Note: the PDK is modified. The flow below ran on ASAP7 with modified .lib files, in which the cells' delays, pin capacitances and power were randomly rescaled. The results are therefore not those of the original ASAP7. The other PDK files (.lef, .gds, wire RC) are unchanged.

==> src/rtl/mem_arb_pkg.sv <==
// Shared definitions for the memory port arbiter: requester IDs and FSM state encoding.
// Latency: n/a (types and constants only).
// Backpressure: n/a.
package mem_arb_pkg;

  // Requester IDs; these values also appear on grant_id.
  localparam logic [1:0] ID_NONE = 2'd0;
  localparam logic [1:0] ID_IF   = 2'd1;
  localparam logic [1:0] ID_DM   = 2'd2;
  localparam logic [1:0] ID_INF  = 2'd3;

  typedef enum logic [1:0] {
    ST_IDLE    = 2'd0,
    ST_RD_WAIT = 2'd1,
    ST_WR      = 2'd2,
    ST_RESP    = 2'd3
  } state_t;

endpackage

==> src/rtl/arb_pick.sv <==
// Combinational winner select among fetch, data and inference requests.
// Latency: 0 cycles (pure combinational).
// Backpressure: none; losers simply keep their req high and are picked later.
// Ports: if_req/dm_req/inf_req - requests; last_id - previous winner (the
//        requester after it gets top priority); grant - winning ID or ID_NONE.
module arb_pick
  import mem_arb_pkg::*;
(
  input  logic       if_req,
  input  logic       dm_req,
  input  logic       inf_req,
  input  logic [1:0] last_id,
  output logic [1:0] grant
);

  // Rotation order is dm -> if -> inf -> dm. A last_id of inf (or none)
  // yields the plain dm > if > inf order, which is how fixed mode is built.
  always_comb begin
    grant = ID_NONE;
    case (last_id)
      ID_DM: begin
        if (if_req)       grant = ID_IF;
        else if (inf_req) grant = ID_INF;
        else if (dm_req)  grant = ID_DM;
      end
      ID_IF: begin
        if (inf_req)      grant = ID_INF;
        else if (dm_req)  grant = ID_DM;
        else if (if_req)  grant = ID_IF;
      end
      default: begin
        if (dm_req)       grant = ID_DM;
        else if (if_req)  grant = ID_IF;
        else if (inf_req) grant = ID_INF;
      end
    endcase
  end

endmodule

==> src/rtl/mem_port_arbiter.sv <==
// Shares one read/write memory port between fetch, data and inference requesters.
// Latency: store ack in the cycle after E0+1, read ack in the cycle after E0+READ_LAT (E0 = accepting edge).
// Backpressure: one access at a time; other requesters hold req until their ack.
// Ports: clk/reset_n; {if,dm,inf}_req/_addr plus dm_we/dm_wdata in; one-cycle
//        {if,dm,inf}_ack out; rdata (held until next read); busy; grant_id;
//        mem_en/mem_ren/mem_wen/mem_addr/mem_din out, mem_dout in.
// Build option: define MEM_ARB_RR_EN for rotating priority (default fixed dm > if > inf).
module mem_port_arbiter
  import mem_arb_pkg::*;
#(
  parameter int ADDR_W   = 16,
  parameter int DATA_W   = 32,
  parameter int READ_LAT = 3     // legal 1..15
) (
  input  logic              clk,
  input  logic              reset_n,
  input  logic              if_req,
  input  logic [ADDR_W-1:0] if_addr,
  output logic              if_ack,
  input  logic              dm_req,
  input  logic              dm_we,
  input  logic [ADDR_W-1:0] dm_addr,
  input  logic [DATA_W-1:0] dm_wdata,
  output logic              dm_ack,
  input  logic              inf_req,
  input  logic [ADDR_W-1:0] inf_addr,
  output logic              inf_ack,
  output logic [DATA_W-1:0] rdata,
  output logic              busy,
  output logic [1:0]        grant_id,
  output logic              mem_en,
  output logic              mem_ren,
  output logic              mem_wen,
  output logic [ADDR_W-1:0] mem_addr,
  output logic [DATA_W-1:0] mem_din,
  input  logic [DATA_W-1:0] mem_dout
);

  state_t            state, state_nxt;
  logic [3:0]        cnt, cnt_nxt;
  logic [1:0]        grant_nxt;
  logic              en_nxt, ren_nxt, wen_nxt;
  logic [ADDR_W-1:0] addr_nxt;
  logic [DATA_W-1:0] din_nxt, rdata_nxt;
  logic [1:0]        last_id;
  logic [1:0]        pick_id;

`ifdef MEM_ARB_RR_EN
  logic [1:0] last_q;

  // Remember who won so the next requester in rotation gets first pick.
  always_ff @(posedge clk or negedge reset_n) begin
    if (!reset_n)
      last_q <= ID_DM;
    else if (state == ST_IDLE && pick_id != ID_NONE)
      last_q <= pick_id;
  end

  assign last_id = last_q;
`else
  // Rotation after inf is dm > if > inf, i.e. plain fixed priority.
  assign last_id = ID_INF;
`endif

  arb_pick u_pick (
    .if_req  (if_req),
    .dm_req  (dm_req),
    .inf_req (inf_req),
    .last_id (last_id),
    .grant   (pick_id)
  );

  always_ff @(posedge clk or negedge reset_n) begin
    if (!reset_n) begin
      state    <= ST_IDLE;
      cnt      <= '0;
      grant_id <= ID_NONE;
      mem_en   <= 1'b0;
      mem_ren  <= 1'b0;
      mem_wen  <= 1'b0;
      mem_addr <= '0;
      mem_din  <= '0;
      rdata    <= '0;
    end else begin
      state    <= state_nxt;
      cnt      <= cnt_nxt;
      grant_id <= grant_nxt;
      mem_en   <= en_nxt;
      mem_ren  <= ren_nxt;
      mem_wen  <= wen_nxt;
      mem_addr <= addr_nxt;
      mem_din  <= din_nxt;
      rdata    <= rdata_nxt;
    end
  end

  always_comb begin
    state_nxt = state;
    cnt_nxt   = cnt;
    grant_nxt = grant_id;
    en_nxt    = mem_en;
    ren_nxt   = mem_ren;
    wen_nxt   = mem_wen;
    addr_nxt  = mem_addr;
    din_nxt   = mem_din;
    rdata_nxt = rdata;
    case (state)
      ST_IDLE: begin
        if (pick_id != ID_NONE) begin
          grant_nxt = pick_id;
          en_nxt    = 1'b1;
          case (pick_id)
            ID_IF:   addr_nxt = if_addr;
            ID_DM:   addr_nxt = dm_addr;
            default: addr_nxt = inf_addr;
          endcase
          // dm_we only matters when the data requester actually wins.
          if (pick_id == ID_DM && dm_we) begin
            wen_nxt   = 1'b1;
            din_nxt   = dm_wdata;
            state_nxt = ST_WR;
          end else begin
            ren_nxt   = 1'b1;
            cnt_nxt   = 4'(READ_LAT - 1);
            state_nxt = ST_RD_WAIT;
          end
        end
      end
      ST_WR: begin
        en_nxt    = 1'b0;
        wen_nxt   = 1'b0;
        state_nxt = ST_RESP;
      end
      ST_RD_WAIT: begin
        if (cnt == 4'd0) begin
          rdata_nxt = mem_dout;
          en_nxt    = 1'b0;
          ren_nxt   = 1'b0;
          state_nxt = ST_RESP;
        end else begin
          cnt_nxt = cnt - 4'd1;
        end
      end
      ST_RESP: begin
        grant_nxt = ID_NONE;
        state_nxt = ST_IDLE;
      end
      default: state_nxt = ST_IDLE;
    endcase
  end

  // Acks come straight from registered state, so they are glitch-free and
  // last exactly the single RESP cycle.
  assign if_ack  = (state == ST_RESP) && (grant_id == ID_IF);
  assign dm_ack  = (state == ST_RESP) && (grant_id == ID_DM);
  assign inf_ack = (state == ST_RESP) && (grant_id == ID_INF);
  assign busy    = (state != ST_IDLE);

endmodule

==> config.mk <==
export PLATFORM = asap7
export DESIGN_NAME = mem_port_arbiter
export DESIGN_NICKNAME = d
export VERILOG_FILES = /design/src/rtl/mem_arb_pkg.sv /design/src/rtl/arb_pick.sv /design/src/rtl/mem_port_arbiter.sv
export SDC_FILE = /design/constraint.sdc
export NUM_CORES = 1
export LEC_CHECK = 0
export ABC_AREA = 1
export BUFFER_PORTS_ARGS = -buffer_cell BUFx2_ASAP7_75t_R
export CELL_PAD_IN_SITES_DETAIL_PLACEMENT = 0
export CELL_PAD_IN_SITES_GLOBAL_PLACEMENT = 1
export CORE_MARGIN = 1.5
export CORE_UTILIZATION = 34
export CORNER = TC
export CTS_BUF_LIST = BUFx8_ASAP7_75t_R
export DETAILED_ROUTE_END_ITERATION = 8
export MAX_ROUTING_LAYER = M5
export PLACE_DENSITY_LB_ADDON = 0.1
export SLEW_MARGIN = 5
export SYNTH_ARGS = -nofsm -noshare
export SYNTH_HDL_FRONTEND = slang
export SYNTH_SLANG_ARGS = --single-unit
export TC_NLDM_LIB_FILES = /design/modified/asap7sc7p5t_AO_RVT_TT_nldm_211120.lib /design/modified/asap7sc7p5t_INVBUF_RVT_TT_nldm_220122.lib /design/modified/asap7sc7p5t_OA_RVT_TT_nldm_211120.lib /design/modified/asap7sc7p5t_SIMPLE_RVT_TT_nldm_211120.lib /design/modified/asap7sc7p5t_SEQ_RVT_TT_nldm_220123.lib
==> constraint.sdc <==
# times in ps, capacitances in fF
create_clock -name clk -period 240 [get_ports clk]
set_clock_uncertainty 20 [all_clocks]
set_input_delay 0 -clock clk [delete_from_list [all_inputs] [get_ports clk]]
set_output_delay 0 -clock clk [all_outputs]
set_load 10 [all_outputs]
==> asap7_excerpts/config.mk <==
# Some lines of asap7/config.mk
# The design's config.mk overrides what is set with ?=.
export DONT_USE_CELLS          = *x1p*_ASAP7* *xp*_ASAP7*
export DONT_USE_CELLS          += SDF* ICG*
export PLACE_DENSITY ?= 0.60
export MIN_ROUTING_LAYER       ?= M2
export MIN_CLK_ROUTING_LAYER   ?= M4
export MAX_ROUTING_LAYER       ?= M7
==> asap7_excerpts/tech.lef <==
# Some lines of asap7/lef/asap7_tech_1x_201209.lef
LAYER M2
  TYPE ROUTING ;
  DIRECTION HORIZONTAL ;
  WIDTH 0.018 ;
  PITCH 0.045 0.036 ;
END M2
LAYER M3
  TYPE ROUTING ;
  DIRECTION VERTICAL ;
  PITCH 0.036 ;
  WIDTH 0.018 ;
END M3
LAYER M4
  TYPE ROUTING ;
  DIRECTION HORIZONTAL ;
  PITCH 0.048 ;
  WIDTH 0.024 ;
END M4
LAYER M5
  TYPE ROUTING ;
  DIRECTION VERTICAL ;
  PITCH 0.048 ;
  WIDTH 0.024 ;
END M5
LAYER M6
  TYPE ROUTING ;
  DIRECTION HORIZONTAL ;
  PITCH 0.064 ;
  WIDTH 0.032 ;
END M6
LAYER M7
  TYPE ROUTING ;
  DIRECTION VERTICAL ;
  PITCH 0.064 ;
  WIDTH 0.032 ;
  TYPE ROUTING ;
  DIRECTION VERTICAL ;
END M7
# Some lines of asap7/lef/asap7sc7p5t_28_R_1x_220121a.lef
SITE asap7sc7p5t
  CLASS CORE ;
  SIZE 0.054 BY 0.270 ;
END asap7sc7p5t
==> asap7_excerpts/setRC.tcl <==
# Some lines of asap7/setRC.tcl
# Resistance in kohm and capacitance in fF, per um of wire. Final timing uses extracted values instead.
set_layer_rc -layer M2 -resistance 4.62311E-02 -capacitance 1.84542E-01
set_layer_rc -layer M3 -resistance 3.63251E-02 -capacitance 1.53955E-01
set_layer_rc -layer M4 -resistance 2.03083E-02 -capacitance 1.89434E-01
set_layer_rc -layer M5 -resistance 1.93005E-02 -capacitance 1.71593E-01
set_layer_rc -layer M6 -resistance 1.18619E-02 -capacitance 1.76146E-01
set_layer_rc -layer M7 -resistance 1.25311E-02 -capacitance 1.47030E-01
set_wire_rc -signal -resistance 3.23151E-02 -capacitance 1.73323E-01
set_wire_rc -clock -resistance 5.13971E-02 -capacitance 1.44549E-01
==> asap7_excerpts/modified/cells.lib <==
/* Modified .lib (not the original ASAP7 values) */
/* Excerpt of the modified library that the flow read. It holds, for a selection of cell families,
   the type with the most total area after synthesis of run 1. It also covers part of the worst
   setup path after synthesis of run 1. Some of that path's arcs have their delay table, with only
   the index points near the path's slews and loads. Of an arc's conditions, only those that set its
   delay on the path are kept. The other tables are samples, cut to their first index points. All
   files have the units and conditions of the first. Other cells, attributes and tables are omitted.
   */
/* /design/modified/asap7sc7p5t_AO_RVT_TT_nldm_211120.lib (modified) */
library (asap7sc7p5t_AO_RVT_TT_nldm_211120) {
  delay_model : table_lookup;
  capacitive_load_unit (1,ff);
  leakage_power_unit : "1pW";
  time_unit : "1ps";
  voltage_unit : "1V";
  input_threshold_pct_fall : 50;
  input_threshold_pct_rise : 50;
  nom_voltage : 0.7;
  output_threshold_pct_fall : 50;
  output_threshold_pct_rise : 50;
  slew_lower_threshold_pct_fall : 10;
  slew_lower_threshold_pct_rise : 10;
  slew_upper_threshold_pct_fall : 90;
  slew_upper_threshold_pct_rise : 90;
  lu_table_template (delay_template_7x7_x1) {
    variable_1 : input_net_transition;
    variable_2 : total_output_net_capacitance;
  }
  cell (AOI21x1_ASAP7_75t_R) {
    area : 0.11664;
    leakage_power () {
      value : 251.379;
    }
    pin (Y) {
      direction : output;
      function : "(!A1 * !B) + (!A2 * !B)";
      timing () {
        related_pin : "B";
        timing_sense : negative_unate;
        timing_type : combinational;
        when : "(A1 * !A2)";
        cell_rise (delay_template_7x7_x1) {
          index_1 ("20, 40, 80");
          index_2 ("1.44, 2.88, 5.76");
          values ( \
            "21.1493, 27.8117, 41.0884", \
            "27.4849, 35.5025, 48.9765", \
            "35.8528, 46.6542, 63.8928" \
          );
        }
      }
    }
    pin (A1) {
      direction : input;
      capacitance : 0.967892;
    }
    pin (A2) {
      direction : input;
      capacitance : 0.838061;
    }
    pin (B) {
      direction : input;
      capacitance : 0.986902;
    }
  }
}
/* /design/modified/asap7sc7p5t_INVBUF_RVT_TT_nldm_220122.lib (modified) */
library (asap7sc7p5t_INVBUF_RVT_TT_nldm_211120) {
  lu_table_template (delay_template_7x7_x1) {
    variable_1 : input_net_transition;
    variable_2 : total_output_net_capacitance;
  }
  cell (BUFx2_ASAP7_75t_R) {
    area : 0.0729;
    leakage_power () {
      value : 147.34;
    }
    pin (Y) {
      direction : output;
      function : "A";
    }
    pin (A) {
      direction : input;
      capacitance : 0.427423;
    }
  }
  cell (BUFx3_ASAP7_75t_R) {
    area : 0.08748;
    pin (Y) {
      direction : output;
      function : "A";
      timing () {
        related_pin : "A";
        timing_sense : positive_unate;
        timing_type : combinational;
        cell_rise (delay_template_7x7_x1) {
          index_1 ("40, 80, 160");
          index_2 ("2.88, 5.76, 11.52, 23.04");
          values ( \
            "22.1745, 25.5403, 31.7801, 43.9072", \
            "27.8539, 31.2509, 37.4955, 49.6452", \
            "35.4101, 38.9977, 45.2565, 57.3643" \
          );
        }
      }
    }
    pin (A) {
      direction : input;
      capacitance : 0.503672;
    }
  }
  cell (INVx1_ASAP7_75t_R) {
    area : 0.04374;
    leakage_power () {
      value : 59.8558;
    }
    pin (Y) {
      direction : output;
      function : "!A";
      timing () {
        related_pin : "A";
        timing_sense : negative_unate;
        timing_type : combinational;
        cell_rise (delay_template_7x7_x1) {
          index_1 ("5, 10, 20");
          index_2 ("0.72, 1.44");
          values ( \
            "10.2917, 14.6635", \
            "12.962, 17.3077", \
            "17.2739, 22.7502" \
          );
        }
      }
    }
    pin (A) {
      direction : input;
      capacitance : 0.526939;
    }
  }
}
/* /design/modified/asap7sc7p5t_OA_RVT_TT_nldm_211120.lib (modified) */
library (asap7sc7p5t_OA_RVT_TT_nldm_211120) {
  lu_table_template (delay_template_7x7_x1) {
    variable_1 : input_net_transition;
    variable_2 : total_output_net_capacitance;
  }
  power_lut_template (power_template_7x7_x1) {
    variable_1 : input_transition_time;
    variable_2 : total_output_net_capacitance;
  }
  cell (OA21x2_ASAP7_75t_R) {
    area : 0.10206;
    leakage_power () {
      value : 256.064;
    }
    pin (Y) {
      direction : output;
      function : "(A1 * B) + (A2 * B)";
      internal_power () {
        related_pin : "B";
        when : "(!A1 * A2)";
        rise_power (power_template_7x7_x1) {
          index_1 ("5, 10");
          index_2 ("1.44, 2.88");
          values ( \
            "0.135589, 0.142142", \
            "0.132699, 0.139053" \
          );
        }
      }
    }
    pin (A1) {
      direction : input;
      capacitance : 0.427107;
    }
    pin (A2) {
      direction : input;
      capacitance : 0.450366;
    }
    pin (B) {
      direction : input;
      capacitance : 0.440944;
    }
  }
  cell (OAI21x1_ASAP7_75t_R) {
    area : 0.11664;
    pin (Y) {
      direction : output;
      function : "(!A1 * !A2) + (!B)";
      timing () {
        related_pin : "B";
        timing_sense : negative_unate;
        timing_type : combinational;
        when : "(!A1 * A2)";
        cell_fall (delay_template_7x7_x1) {
          index_1 ("10, 20, 40");
          index_2 ("0.72, 1.44");
          values ( \
            "9.12833, 11.0507", \
            "11.5487, 13.9559", \
            "14.86, 18.0825" \
          );
        }
      }
    }
    pin (A1) {
      direction : input;
      capacitance : 0.856548;
    }
    pin (A2) {
      direction : input;
      capacitance : 0.733423;
    }
    pin (B) {
      direction : input;
      capacitance : 0.963031;
    }
  }
}
/* /design/modified/asap7sc7p5t_SIMPLE_RVT_TT_nldm_211120.lib (modified) */
library (asap7sc7p5t_SIMPLE_RVT_TT_nldm_211120) {
  lu_table_template (delay_template_7x7_x1) {
    variable_1 : input_net_transition;
    variable_2 : total_output_net_capacitance;
  }
  power_lut_template (power_template_7x7_x1) {
    variable_1 : input_transition_time;
    variable_2 : total_output_net_capacitance;
  }
  cell (AND3x1_ASAP7_75t_R) {
    area : 0.08748;
    leakage_power () {
      value : 151.14;
    }
    pin (Y) {
      direction : output;
      function : "(A * B * C)";
      timing () {
        related_pin : "A";
        timing_sense : positive_unate;
        timing_type : combinational;
        cell_rise (delay_template_7x7_x1) {
          index_1 ("5, 10");
          index_2 ("0.72, 1.44, 2.88");
          values ( \
            "19.4938, 22.8602, 28.6172", \
            "20.6471, 24.0555, 29.7465" \
          );
        }
      }
    }
    pin (A) {
      direction : input;
      capacitance : 0.60155;
    }
    pin (B) {
      direction : input;
      capacitance : 0.564075;
    }
    pin (C) {
      direction : input;
      capacitance : 0.563336;
    }
  }
  cell (NAND2x1_ASAP7_75t_R) {
    area : 0.08748;
    leakage_power () {
      value : 193.419;
    }
    pin (Y) {
      direction : output;
      function : "(!A) + (!B)";
      internal_power () {
        related_pin : "B";
        rise_power (power_template_7x7_x1) {
          index_1 ("5, 10");
          index_2 ("0.72, 1.44, 2.88");
          values ( \
            "0.153177, 0.15927, 0.164205", \
            "0.147151, 0.151925, 0.157447" \
          );
        }
      }
    }
    pin (A) {
      direction : input;
      capacitance : 0.762441;
    }
    pin (B) {
      direction : input;
      capacitance : 0.762555;
    }
  }
  cell (NAND2x2_ASAP7_75t_R) {
    area : 0.1458;
    pin (Y) {
      direction : output;
      function : "(!A) + (!B)";
      timing () {
        related_pin : "B";
        timing_sense : negative_unate;
        timing_type : combinational;
        cell_fall (delay_template_7x7_x1) {
          index_1 ("40, 80");
          index_2 ("11.52, 23.04, 46.08");
          values ( \
            "28.3178, 42.5364, 70.7764", \
            "37.2577, 54.0901, 82.358" \
          );
        }
      }
    }
    pin (A) {
      direction : input;
      capacitance : 1.47998;
    }
    pin (B) {
      direction : input;
      capacitance : 1.57043;
    }
  }
  cell (NOR2x1_ASAP7_75t_R) {
    area : 0.08748;
    leakage_power () {
      value : 89.4485;
    }
    pin (Y) {
      direction : output;
      function : "(!A * !B)";
      timing () {
        related_pin : "A";
        timing_sense : negative_unate;
        timing_type : combinational;
        cell_rise (delay_template_7x7_x1) {
          index_1 ("5, 10");
          index_2 ("0.72, 1.44, 2.88");
          values ( \
            "9.68598, 12.614, 18.3823", \
            "11.2552, 14.2064, 20.0046" \
          );
        }
      }
    }
    pin (A) {
      direction : input;
      capacitance : 0.86117;
    }
    pin (B) {
      direction : input;
      capacitance : 0.874775;
    }
  }
  cell (OR3x1_ASAP7_75t_R) {
    area : 0.08748;
    leakage_power () {
      value : 151.143;
    }
    pin (Y) {
      direction : output;
      function : "(A) + (B) + (C)";
      timing () {
        related_pin : "A";
        timing_sense : positive_unate;
        timing_type : combinational;
        cell_rise (delay_template_7x7_x1) {
          index_1 ("5, 10, 20");
          index_2 ("0.72, 1.44");
          values ( \
            "14.3691, 17.6742", \
            "16.1788, 19.4777", \
            "19.2838, 22.5907" \
          );
        }
      }
    }
    pin (A) {
      direction : input;
      capacitance : 0.615169;
    }
    pin (B) {
      direction : input;
      capacitance : 0.575184;
    }
    pin (C) {
      direction : input;
      capacitance : 0.575482;
    }
  }
  cell (TIEHIx1_ASAP7_75t_R) {
    area : 0.04374;
    leakage_power () {
      value : 1.31525;
    }
    pin (H) {
      direction : output;
      function : "1";
    }
  }
}
/* /design/modified/asap7sc7p5t_SEQ_RVT_TT_nldm_220123.lib (modified) */
library (asap7sc7p5t_SEQ_RVT_TT_nldm_220123) {
  lu_table_template (delay_template_7x7) {
    variable_1 : input_net_transition;
    variable_2 : total_output_net_capacitance;
  }
  power_lut_template (passive_power_template_7x1) {
    variable_1 : input_transition_time;
  }
  cell (DFFASRHQNx1_ASAP7_75t_R) {
    area : 0.37908;
    leakage_power () {
      value : 328.953;
    }
    pin (QN) {
      direction : output;
      function : "IQN";
      timing () {
        related_pin : "CLK";
        timing_sense : non_unate;
        timing_type : rising_edge;
        cell_rise (delay_template_7x7) {
          index_1 ("5, 10");
          index_2 ("2.88, 5.76");
          values ( \
            "55.2514, 67.2424", \
            "56.7208, 68.7126" \
          );
        }
      }
    }
    pin (CLK) {
      direction : input;
      capacitance : 0.453641;
      internal_power () {
        when : "(!D * !RESETN * !SETN * !QN)";
        rise_power (passive_power_template_7x1) {
          index_1 ("5, 10, 20");
          values ( \
            "0.162879, 0.161106, 0.158129" \
          );
        }
      }
    }
    pin (D) {
      direction : input;
      capacitance : 0.550445;
    }
    pin (RESETN) {
      direction : input;
      capacitance : 0.724994;
    }
    pin (SETN) {
      direction : input;
      capacitance : 1.05786;
    }
    ff (IQN,IQNN) {
      clear : "!SETN";
      clocked_on : "CLK";
      next_state : "!D";
      preset : "!RESETN";
    }
  }
}
# results with the modified .lib
* Use of the excerpt's cells after synthesis of run 1
Cells by type:
- DFFASRHQNx1 | number 91, total area 34.496 um^2
- OA21x2 | number 67, total area 6.838 um^2
- NAND2x1 | number 76, total area 6.648 um^2
- INVx1 | number 125, total area 5.468 um^2
- OAI21x1 | number 43, total area 5.016 um^2
- AND3x1 | number 20, total area 1.750 um^2
- BUFx2 | number 12, total area 0.875 um^2
- BUFx3 | number 9, total area 0.787 um^2
- NOR2x1 | number 9, total area 0.787 um^2
- AOI21x1 | number 4, total area 0.467 um^2
- NAND2x2 | number 3, total area 0.437 um^2
- OR3x1 | number 1, total area 0.087 um^2
- TIEHIx1 | number 1, total area 0.044 um^2
- types not in the excerpt (8) | number 29, total area 3.558 um^2
- all cells | number 490, total area 67.258 um^2

* Worst setup path after synthesis of run 1, arc by arc
No wires, ideal clock.
Launch: kind register -> register, clock arrival at the launching flip-flop 0.0 ps
Arc by arc:
- DFFASRHQNx1 | arc CLK to QN, edges rise to rise, slew at the input 0.0 ps, fanout 4, load capacitance 5.19 fF, arc delay 63.4 ps
- NAND2x2 | arc B to Y, edges rise to fall, slew at the input 49.7 ps, fanout 4, load capacitance 12.43 fF, arc delay 31.7 ps
- AOI21x1 | arc B to Y, edges fall to rise, slew at the input 42.0 ps, fanout 7, load capacitance 5.25 fF, arc delay 47.3 ps
- BUFx3 | arc A to Y, edges rise to rise, slew at the input 65.9 ps, fanout 10, load capacitance 9.61 fF, arc delay 33.4 ps
- OAI21x1 | arc B to Y, edges rise to fall, slew at the input 26.3 ps, fanout 1, load capacitance 0.96 fF, arc delay 13.5 ps
- OAI21x1 | arc B to Y, edges fall to rise, slew at the input 14.6 ps, fanout 1, load capacitance 0.55 fF, arc delay 7.7 ps
At the end point: arrival 197.0 ps, data required time 199.5 ps, setup slack 2.6 ps

# results with the modified .lib
==> results of run 1 <==
==> power by group through the flow <==
stage | clock [mW] | sequential, mW | combinational (mW)
2_1_floorplan | 0 | 0.604 | 1.41
3_3_place_gp | 0 | 0.626 | 1.66
3_5_place_dp | 0 | 0.627 | 1.67
4_1_cts | 0.246 | 0.620 | 1.82
5_1_grt | 0.257 | 0.635 | 1.97
6_report | 0.238 | 0.620 | 1.88
==> worst reg2reg max path: stages (launching register included) <==
cell,delay [ps]
DFFASRHQNx1,58
INVx4,20
BUFx6f,15
NOR2x1,15
NAND2x1,19
BUFx10,23
OA21x2,38
BUFx2,13
==> final timing paths <==
path | from | end | slack, ps | cells after the start
setup reg to reg | state[0] | mem_din[2] | 3 | 7
hold / removal | if_addr[12] | mem_addr[12] | -2 | 7
setup / recovery | state[0] | mem_din[2] | 3 | 7
min in group asynchronous | reset_n | mem_addr[9] | 4 | 6
hold reg to reg | mem_addr[8] | mem_addr[8] | 26 | 1
max in group asynchronous | reset_n | cnt[2] | 168 | 6
==> cells by family after synthesis <==
kind of cell	Yosys count	share of synthesized area [%]
buffers and inverters	153	11.53
AOI/OAI and AO/OA	131	21.92
and+or+nand+nor	114	15.20
DFF	91	51.29
other	1	0.06503
==> metrics by stage <==
step           setup TNS (ps)  hold slack (ps)  cells  setup slack [ps]  util, %
2_1_floorplan               0           -37.99    580             2.552        -
3_3_place_gp                0           -3.307    878             16.16    45.95
3_5_place_dp                0           -3.098    878             12.19    45.95
4_1_cts                     0           -41.19   1076             2.244    53.91
5_1_grt                -13.97          -0.2581   1293            -2.368    62.20
6_report                    0           -1.565   1293             3.044    62.20
==> area by class of cell <==
cell class / count / area, µm²
tap: 102 / 2.974
multi-input combinational: 245 / 24.96
fill: 1084 / 73.08
clock inverter: 7 / 0.5103
timing repair buffer: 618 / 45.94
sequential: 91 / 34.50
clock buffer: 9 / 1.575
inverter: 130 / 5.817
tie: 91 / 3.980
==> state kept, by name (all words and copies together) (netlist names) <==
register	flops
mem_din	32
rdata	32
mem_addr	16
cnt	4
grant_id	2
state	2
mem_en	1
mem_ren	1
mem_wen	1
==> placed cells by master (no fill, tap or decap), drive strengths merged <==
cell type,n
AOI21,4
DFFASRHQN,91
OAI22,16
AND2,4
NOR2,9
OAI21,43
OR3,1
INV,137
AO21,1
TIEHI,91
OA21,67
NAND2,79
BUF,627
NAND3,1
AND3,20
==> per-layer routing <==
metal  GRT usage [%]  up-vias  part of all wire (%)
M2             15.40     3621                    35
M4             3.576      111                    10
M5             3.115        0                   6.0
M3             14.36      369                    48
M6                 -        0                     0
M1                 -     2789                     -
M7                 -        -                     0
==> timing repair <==
action | in CTS | in global routing
resized for setup | 0 | 3
hold endpoints to repair | 164 | 86
setup buffers | 2 | 2
hold buffers | 180 | 215
setup endpoints to repair | 3 | 30
pin swaps | 0 | 2
==> results.json, run 1 <==
{
  "outcome": "finished with violations",
  "violations": "hold timing",
  "syn_area_um2": 67.26,
  "fin_hold_ws_ps": -1.565,
  "die_x_um": 17.06,
  "grt_max_degree": 37,
  "wl_m4_um": 203,
  "drc": 0,
  "grt_pass1_vias": 5971,
  "cts.sinks": 91,
  "drt-total-wl_um": 1961,
  "async_flop_share_pct": 100.0,
  "area_delta_synth_final_pct": 78.80,
  "start_util_pct": 34.79,
  "cts_made_buffers": 9,
  "hold_class": "in -> reg",
  "synth_warnings": 1,
  "worst_slew_pin_slew_ps": 137.0,
  "postLayoutCellArea_um2": 120.3,
  "dpl.hpwl_um": 1288,
  "critPathMaxFanout": 34,
  "cts_tree": "built",
  "cp_top_family": "buffers and inverters",
  "drv_cap": 0,
  "period_minus_slack_ps": 237.0,
  "sequentialPowerShare_pct": 22.6,
  "io_buffers": 206,
  "cts.clk_slew.worst_paths_ps": 14,
  "first_iter_violations": 102,
  "rsz0062_at_grt": "yes",
  "dpl_cell_area_um2": 88.84,
  "maxSlewViolCount": 0,
  "cp.arrival_ps": 243,
  "p_per_area_nw_per_um2": 22800,
  "clockRootBuffer": "BUFx8",
  "synth_top_area_share_pct": 51.29,
  "p_sw_mw": 1.599,
  "critPathCaptureType": "register",
  "grt_pass1_wl_um": 2796,
  "power.leakage_nw": 109.7,
  "switching_share_pct": 58.32,
  "finalCritPeriodShare_pct": 98.73,
  "grt_usage_pct": 9.631,
  "finalHoldViolations": 3,
  "cp_num_buf_inv": 4,
  "max_stage_delay_ps": 58,
  "clkLatencyLatePin_ps": 41,
  "layout-drive-gt1-share_pct": 59.70,
  "fmax_ghz": 4.220,
  "die_area_um2": 291.2,
  "vias": 6890,
  "m2_length_um": 688,
  "dr.pass1.iters": 3,
  "final_antenna_net_count": 0,
  "synthFlopType": "DFFASRHQNx1",
  "boundaryPins": 207,
  "crit_slowest_cell": "DFFASRHQNx1",
  "synthTopCellsByCount": "125 x INVx1, 91 x DFFASRHQNx1, 76 x NAND2x1",
  "h-tree-depth": 3,
  "power_mw": 2.742,
  "combPwrFrac_pct": 68.7,
  "wl_m3_um": 950,
  "synth_area_leaders": "DFFASRHQNx1 51%, OA21x2 10%, NAND2x1 9.9%",
  "post-synth-top-area-cell": "DFFASRHQNx1",
  "nets": 1304,
  "ys_seq_area_share_pct": 51.29,
  "antenna_cells": 0,
  "critPathLaunchType": "register",
  "maxSlewHeadroom_pct": 57.18,
  "core_area_um2": 193.3,
  "rows": 51,
  "finalSetupViolations": 0,
  "die_y_um": 17.06,
  "avgSynthCellArea_um2": 0.1373,
  "worstPathRequired_ps": 246,
  "syn_inst": 490,
  "wl_per_cell_um": 1.517,
  "crit_type": "reg -> reg",
  "ys_ff_latch": 91,
  "gp_congestion": 0.5665,
  "crit_path_cell_trace": "INVx4 -> BUFx6f -> NOR2x1 -> NAND2x1 -> BUFx10 -> OA21x2 -> BUFx2",
  "clkPwrFrac_pct": 8.7,
  "synth.most_common_cell": "INVx1",
  "p_int_mw": 1.143,
  "vdd_drop_max_mv": 6.152,
  "viasPerCell": 5.329,
  "synth_cell_types": 21,
  "cts.path.max_buffers": 2,
  "gr-total-overflow": 0
}
(Power assumes the default switching activity.)
==> inputs of run 2 (changes only) <==
--- a/constraint.sdc
+++ b/constraint.sdc
@@ -4,3 +4,3 @@
 set_input_delay 0 -clock clk [delete_from_list [all_inputs] [get_ports clk]]
 set_output_delay 0 -clock clk [all_outputs]
-set_load 10 [all_outputs]
+set_load 0.5 [all_outputs]
# results with the modified .lib
==> run 2 against run 1 <==
Against the previous run:
- the flow still finishes with violations (hold timing)
- global-route usage about the same
- largest cell class unchanged
- clock-buffer cell count unchanged
- critical endpoint is now rdata[11]
- sequential share of layout area up 0.19 points
- first-iteration DRC count down 7.8%
- die area unchanged
- register-to-register slack better by 6 ps
- final area down 0.65%
- setup slack better by 5.6 ps
- combinational power down 46%
- non-clock buffer count down 9
==> results.json, run 2 (synthesis gave the netlist of run 1 again) <==
{
  "vias": 6749,
  "combPwrFrac_pct": 54.4,
  "switching_share_pct": 41.74,
  "die_area_um2": 291.2,
  "crit_slowest_cell": "DFFASRHQNx1",
  "finalHoldViolations": 3,
  "core_area_um2": 193.3,
  "fin_hold_ws_ps": -2.114,
  "cp_top_family": "buffers and inverters",
  "worst_slew_pin_slew_ps": 133.8,
  "viasPerCell": 5.256,
  "drv_cap": 0,
  "drc": 0,
  "grt_pass1_wl_um": 2801,
  "outcome": "finished with violations",
  "final_antenna_net_count": 0,
  "cts.sinks": 91,
  "fmax_ghz": 4.323,
  "grt_usage_pct": 9.642,
  "fin_setup_tns_ps": 0,
  "first_iter_violations": 94,
  "dr.pass1.iters": 3,
  "area_delta_synth_final_pct": 77.63,
  "final_cells": 1284,
  "sequentialPowerShare_pct": 32.9,
  "violations": "hold timing",
  "crit_path_cell_trace": "INVx4 -> NAND2x2 -> INVx4 -> NAND2x2 -> BUFx6f -> NAND2x1 -> OA21x2 -> BUFx2",
  "fillCellCount": 1072,
  "p_sw_uw": 785.7,
  "power.leakage_nw": 108.6,
  "hold_class": "in -> reg",
  "crit_type": "reg -> reg",
  "die_y_um": 17.06,
  "vdd_drop_max_mv": 4.004,
  "rsz0062_at_grt": "no",
  "p_per_area_nw_per_um2": 15760,
  "r2r-start": "state[0]",
  "drt-total-wl_um": 1955,
  "worstReg2RegEnd": "rdata[11]",
  "dpl.hpwl_um": 1288,
  "cts_tree": "built",
  "finalSetupViolations": 0,
  "clkLatencyLatePin_ps": 41,
  "max_stage_delay_ps": 58,
  "io_buffers": 206,
  "rows": 51,
  "cp-startpoint": "state[0]",
  "maxSlewHeadroom_pct": 58.20,
  "nets": 1295,
  "start_util_pct": 34.79,
  "grt_max_degree": 37,
  "top_regs": "mem_din x32, rdata x32, mem_addr x16",
  "cp.arrival_ps": 238,
  "cts_made_buffers": 9,
  "worstPathRequired_ps": 246,
  "clockRootBuffer": "BUFx8",
  "place_inst": 878,
  "period_minus_slack_ps": 231.3,
  "cts.path.max_buffers": 2,
  "mostFrequentLayoutCell": "BUFx2",
  "grt_pass1_vias": 5932,
  "holdPathEnd": "mem_addr[12]",
  "critPathMaxFanout": 23,
  "cts.clk_slew.worst_paths_ps": 15,
  "p_int_mw": 1.097,
  "cp_num_buf_inv": 4,
  "finalCritPeriodShare_pct": 96.39,
  "critPathCaptureType": "register",
  "fin_util_pct": 61.79,
  "clkPwrFrac_pct": 12.7,
  "layout-drive-gt1-share_pct": 59.39,
  "maxSlewViolCount": 0,
  "rrSetupSlack_ps": 9,
  "wl_per_cell_um": 1.523,
  "min_path_cells": 7,
  "preCtsSetupSlack_ps": 12.19,
  "setup_ws_ps": 8.666,
  "antenna_cells": 0,
  "gr-total-overflow": 0,
  "boundaryPins": 207,
  "final_cell_mix": "593 x BUFx2, 127 x INVx1, 91 x DFFASRHQNx1, 91 x TIEHIx1, 76 x NAND2x1",
  "gp_congestion": 0.5665,
  "hold_start": "if_addr[12]",
  "reg2reg_depth": 8,
  "h-tree-depth": 3,
  "die_x_um": 17.06,
  "critPathLaunchType": "register"
}
==> run 2: cell types whose count changed in the layout (fill, tap and decap cells not counted), sizes merged <==
cell / before / now
BUF: 627 / 618
==> run 2: cell type report <==
type | count | area [µm²] | area share [%]
repair buffers | 609 | 45.15 | 37.80
clock inverters | 7 | 0.5103 | 0.4271
flip-flops and latches | 91 | 34.50 | 28.87
tie cells | 91 | 3.980 | 3.332
well taps | 102 | 2.974 | 2.490
inverters | 130 | 5.817 | 4.869
clock buffers | 9 | 1.575 | 1.318
multi-input cells | 245 | 24.96 | 20.89
==> run 2: worst max path at each step <==
| stage | end | slack, ps | cells past startpoint |
|---|---|---|---|
| floorplan | rdata[10] | 9 | 8 |
| global placement | rdata[9] | 16 | 5 |
| detailed placement | rdata[24] | 12 | 5 |
| CTS | mem_addr[9] | 3 | 7 |
| global route | rdata[11] | 0.7 | 8 |
| finish | rdata[11] | 9 | 8 |
==> run 2: per-stage QoR <==
step                      cell area (µm²)  power, mW
after global routing                119.5      2.000
final                               119.5      1.883
after global placement              88.84      1.484
after CTS                           104.2      1.834
after detailed placement            88.84      1.495
after floorplan                     71.19      1.213
==> run 2: timing repair <==
action | in CTS | in global routing
gates resized for setup | 0 | 1
endpoints found under the hold margin | 162 | 86
setup buffers | 0 | 3
endpoints found under the setup margin | 0 | 4
hold buffers | 182 | 205
==> run 2: power groups by stage <==
stage,registers [mW],logic (mW),clock network [mW]
4_1_cts,0.624,0.965,0.246
3_5_place_dp,0.627,0.868,0
5_1_grt,0.634,1.11,0.258
3_3_place_gp,0.626,0.858,0
2_1_floorplan,0.604,0.609,0
6_report,0.619,1.02,0.239
==> run 2: routing by layer <==
layer	GRT usage (%)	share of wire, %	up-vias	wire [µm]
M1	-	-	2771	-
M7	-	0	-	0
M6	-	0	0	0
M3	14.35	48	354	947
M4	3.562	9.5	109	186
M5	3.059	6.2	0	122
M2	15.51	36	3515	698
==> run 2: worst register-to-register path, stage delays in order, from the launching register on <==
cell and delay (ps):
DFFASRHQNx1 58, INVx4 21, NAND2x2 16, INVx4 19, NAND2x2 15, BUFx6f 22, NAND2x1 12, OA21x2 20
BUFx2 13
==> inputs of run 3 (changes only) <==
==> constraint.sdc (replaced) <==
# times in ps, capacitances in fF
create_clock -name clk -period 240 [get_ports clk]
set_clock_uncertainty 20 [all_clocks]
set_input_delay 72 -clock clk [delete_from_list [all_inputs] [get_ports clk]]
set_output_delay 72 -clock clk [all_outputs]
set_load 0.5 [all_outputs]
# results with the modified .lib
==> run 3 against run 2 <==
Against the previous run:
- the flow finishes with violations (setup timing)
- core utilization shrank 13 points
- clock-buffer cell count did not move
- global-route usage down 0.96 points
- wire length fell by 16%
- final area fell by 21%
- sequential share of layout area up 7.6 points
- flip-flop and latch count is the same
- critical endpoint is now if_ack
- largest cell class is now flip-flops and latches
- highest routed layer unchanged
==> results.json, run 3 (synthesis gave the netlist of run 1 again) <==
{
  "outcome": "finished with violations",
  "violations": "setup timing",
  "layout-drive-gt1-share_pct": 42.59,
  "r2r-start": "state[0]",
  "drt-total-wl_um": 1646,
  "reg2reg_depth": 9,
  "crit_path_cell_trace": "NOR2x2 -> AND3x1 -> BUFx3",
  "worst_slew_pin_slew_ps": 71.02,
  "p_per_area_nw_per_um2": 19060,
  "cts_tree": "built",
  "start_util_pct": 34.79,
  "die_area_um2": 291.2,
  "critPathCaptureType": "output port",
  "dr.pass1.iters": 3,
  "setup_ws_ps": -11.67,
  "gr-total-overflow": 0,
  "sequentialPowerShare_pct": 34.2,
  "critPathLaunchType": "register",
  "clockRootBuffer": "BUFx8",
  "cp_num_buf_inv": 1,
  "grt_usage_pct": 8.680,
  "h-tree-depth": 3,
  "cts.clk_slew.worst_paths_ps": 15,
  "max_stage_delay_ps": 61,
  "period_minus_slack_ps": 251.7,
  "fin_setup_tns_ps": -39.71,
  "cp.arrival_ps": 160,
  "antenna_cells": 0,
  "crit_slowest_cell": "DFFASRHQNx1",
  "finalHoldViolations": 0,
  "mostFrequentLayoutCell": "BUFx2",
  "hold_class": "in -> async",
  "rrSetupSlack_ps": 5,
  "p_sw_uw": 762.4,
  "p_int_mw": 1.040,
  "rows": 51,
  "drc": 0,
  "finalSetupViolations": 4,
  "drv_cap": 0,
  "viasPerCell": 5.668,
  "boundaryPins": 207,
  "power.leakage_nw": 83.98,
  "final_antenna_net_count": 0,
  "maxSlewViolCount": 0,
  "cts.sinks": 91,
  "vdd_drop_max_mv": 4.015,
  "die_x_um": 17.06,
  "vias": 5209,
  "rsz0062_at_grt": "yes",
  "critPathMaxFanout": 4,
  "final_cell_mix": "202 x BUFx2, 122 x INVx1, 91 x DFFASRHQNx1, 91 x TIEHIx1, 72 x NAND2x1",
  "gp_congestion": 0.5670,
  "grt_pass1_vias": 5135,
  "cp_top_family": "flip-flops",
  "die_y_um": 17.06,
  "core_area_um2": 193.3,
  "grt_max_degree": 42,
  "fmax_ghz": 3.973,
  "first_iter_violations": 92,
  "finalCritPeriodShare_pct": 104.9,
  "io_buffers": 206,
  "dpl.hpwl_um": 1277,
  "wl_per_cell_um": 1.791,
  "clkLatencyLatePin_ps": 41,
  "top_regs": "mem_din x32, rdata x32, mem_addr x16",
  "cts.path.max_buffers": 2,
  "nets": 930,
  "grt_pass1_wl_um": 2480,
  "worstReg2RegEnd": "mem_din[17]",
  "combPwrFrac_pct": 52.0,
  "cp-startpoint": "state[1]",
  "switching_share_pct": 42.30,
  "cts_made_buffers": 9,
  "area_delta_synth_final_pct": 40.60,
  "crit_type": "reg -> out",
  "clkPwrFrac_pct": 13.8,
  "maxSlewHeadroom_pct": 77.81,
  "worstPathRequired_ps": 148,
  "fin_hold_ws_ps": 11.54
}
==> run 3: cell count changes in the layout (fill, tap and decap cells not counted), sizes merged <==
| cell | previous run | this run |
|---|---|---|
| BUF | 618 | 252 |
| CKINVDC | 0 | 1 |
| INV | 137 | 136 |
| NAND2 | 79 | 80 |
==> run 3: power by group through the flow <==
stage                     clock network [mW]  logic, mW  registers (mW)
after floorplan                            0      0.609           0.604
after CTS                              0.256      0.903           0.617
after global placement                     0      0.866           0.622
after detailed placement                   0      0.874           0.623
after global routing                   0.272       1.01           0.633
final                                  0.248      0.937           0.617
==> run 3: repair_timing <==
action,4_1_cts,5_1_grt
gates cloned,0,5
hold endpoints to repair,0,0
resized for setup,14,17
hold buffers,0,0
endpoints found under the setup margin,6,37
setup buffers,5,9
pin swaps,5,5
==> run 3: final cells by class <==
type                    count  area (µm²)
fillers                  1085       98.76
flip-flops and latches     91       34.50
multi-input cells         246       25.46
repair buffers            243       19.39
inverters                 130       5.861
tie cells                  91       3.980
well taps                 102       2.974
clock buffers               9       1.575
clock inverters             7      0.8311
==> run 3: through the flow <==
step | worst slack [ps] | util, % | std cells | instance area, µm² | power [mW]
3_3_place_gp | 7.407 | 46.19 | 884 | 89.30 | 1.488
6_report | -11.67 | 48.91 | 919 | 94.57 | 1.802
2_1_floorplan | 9.475 | - | 580 | 71.19 | 1.213
3_5_place_dp | 4.164 | 46.19 | 884 | 89.30 | 1.497
5_1_grt | -18.81 | 48.91 | 919 | 94.57 | 1.919
4_1_cts | -15.18 | 47.88 | 905 | 92.57 | 1.775
==> run 3: worst max-delay path by stage <==
stage,cells past startpoint,end
finish,3,if_ack
global route,3,if_ack
CTS,3,dm_ack
detailed placement,7,rdata[18]
global placement,7,rdata[17]
floorplan,8,rdata[10]
==> run 3: per-layer routing <==
layer  track usage, %  vias to the layer above  part of all wire (%)  routed length [µm]
M3              11.16                      304                    40                 657
M6                  -                        0                     0                   0
M5              4.055                        0                   9.0                 148
M7                  -                        -                     0                   0
M1                  -                     2042                     -                   -
M2              14.48                     2753                    39                 641
M4              3.671                      110                    12                 198
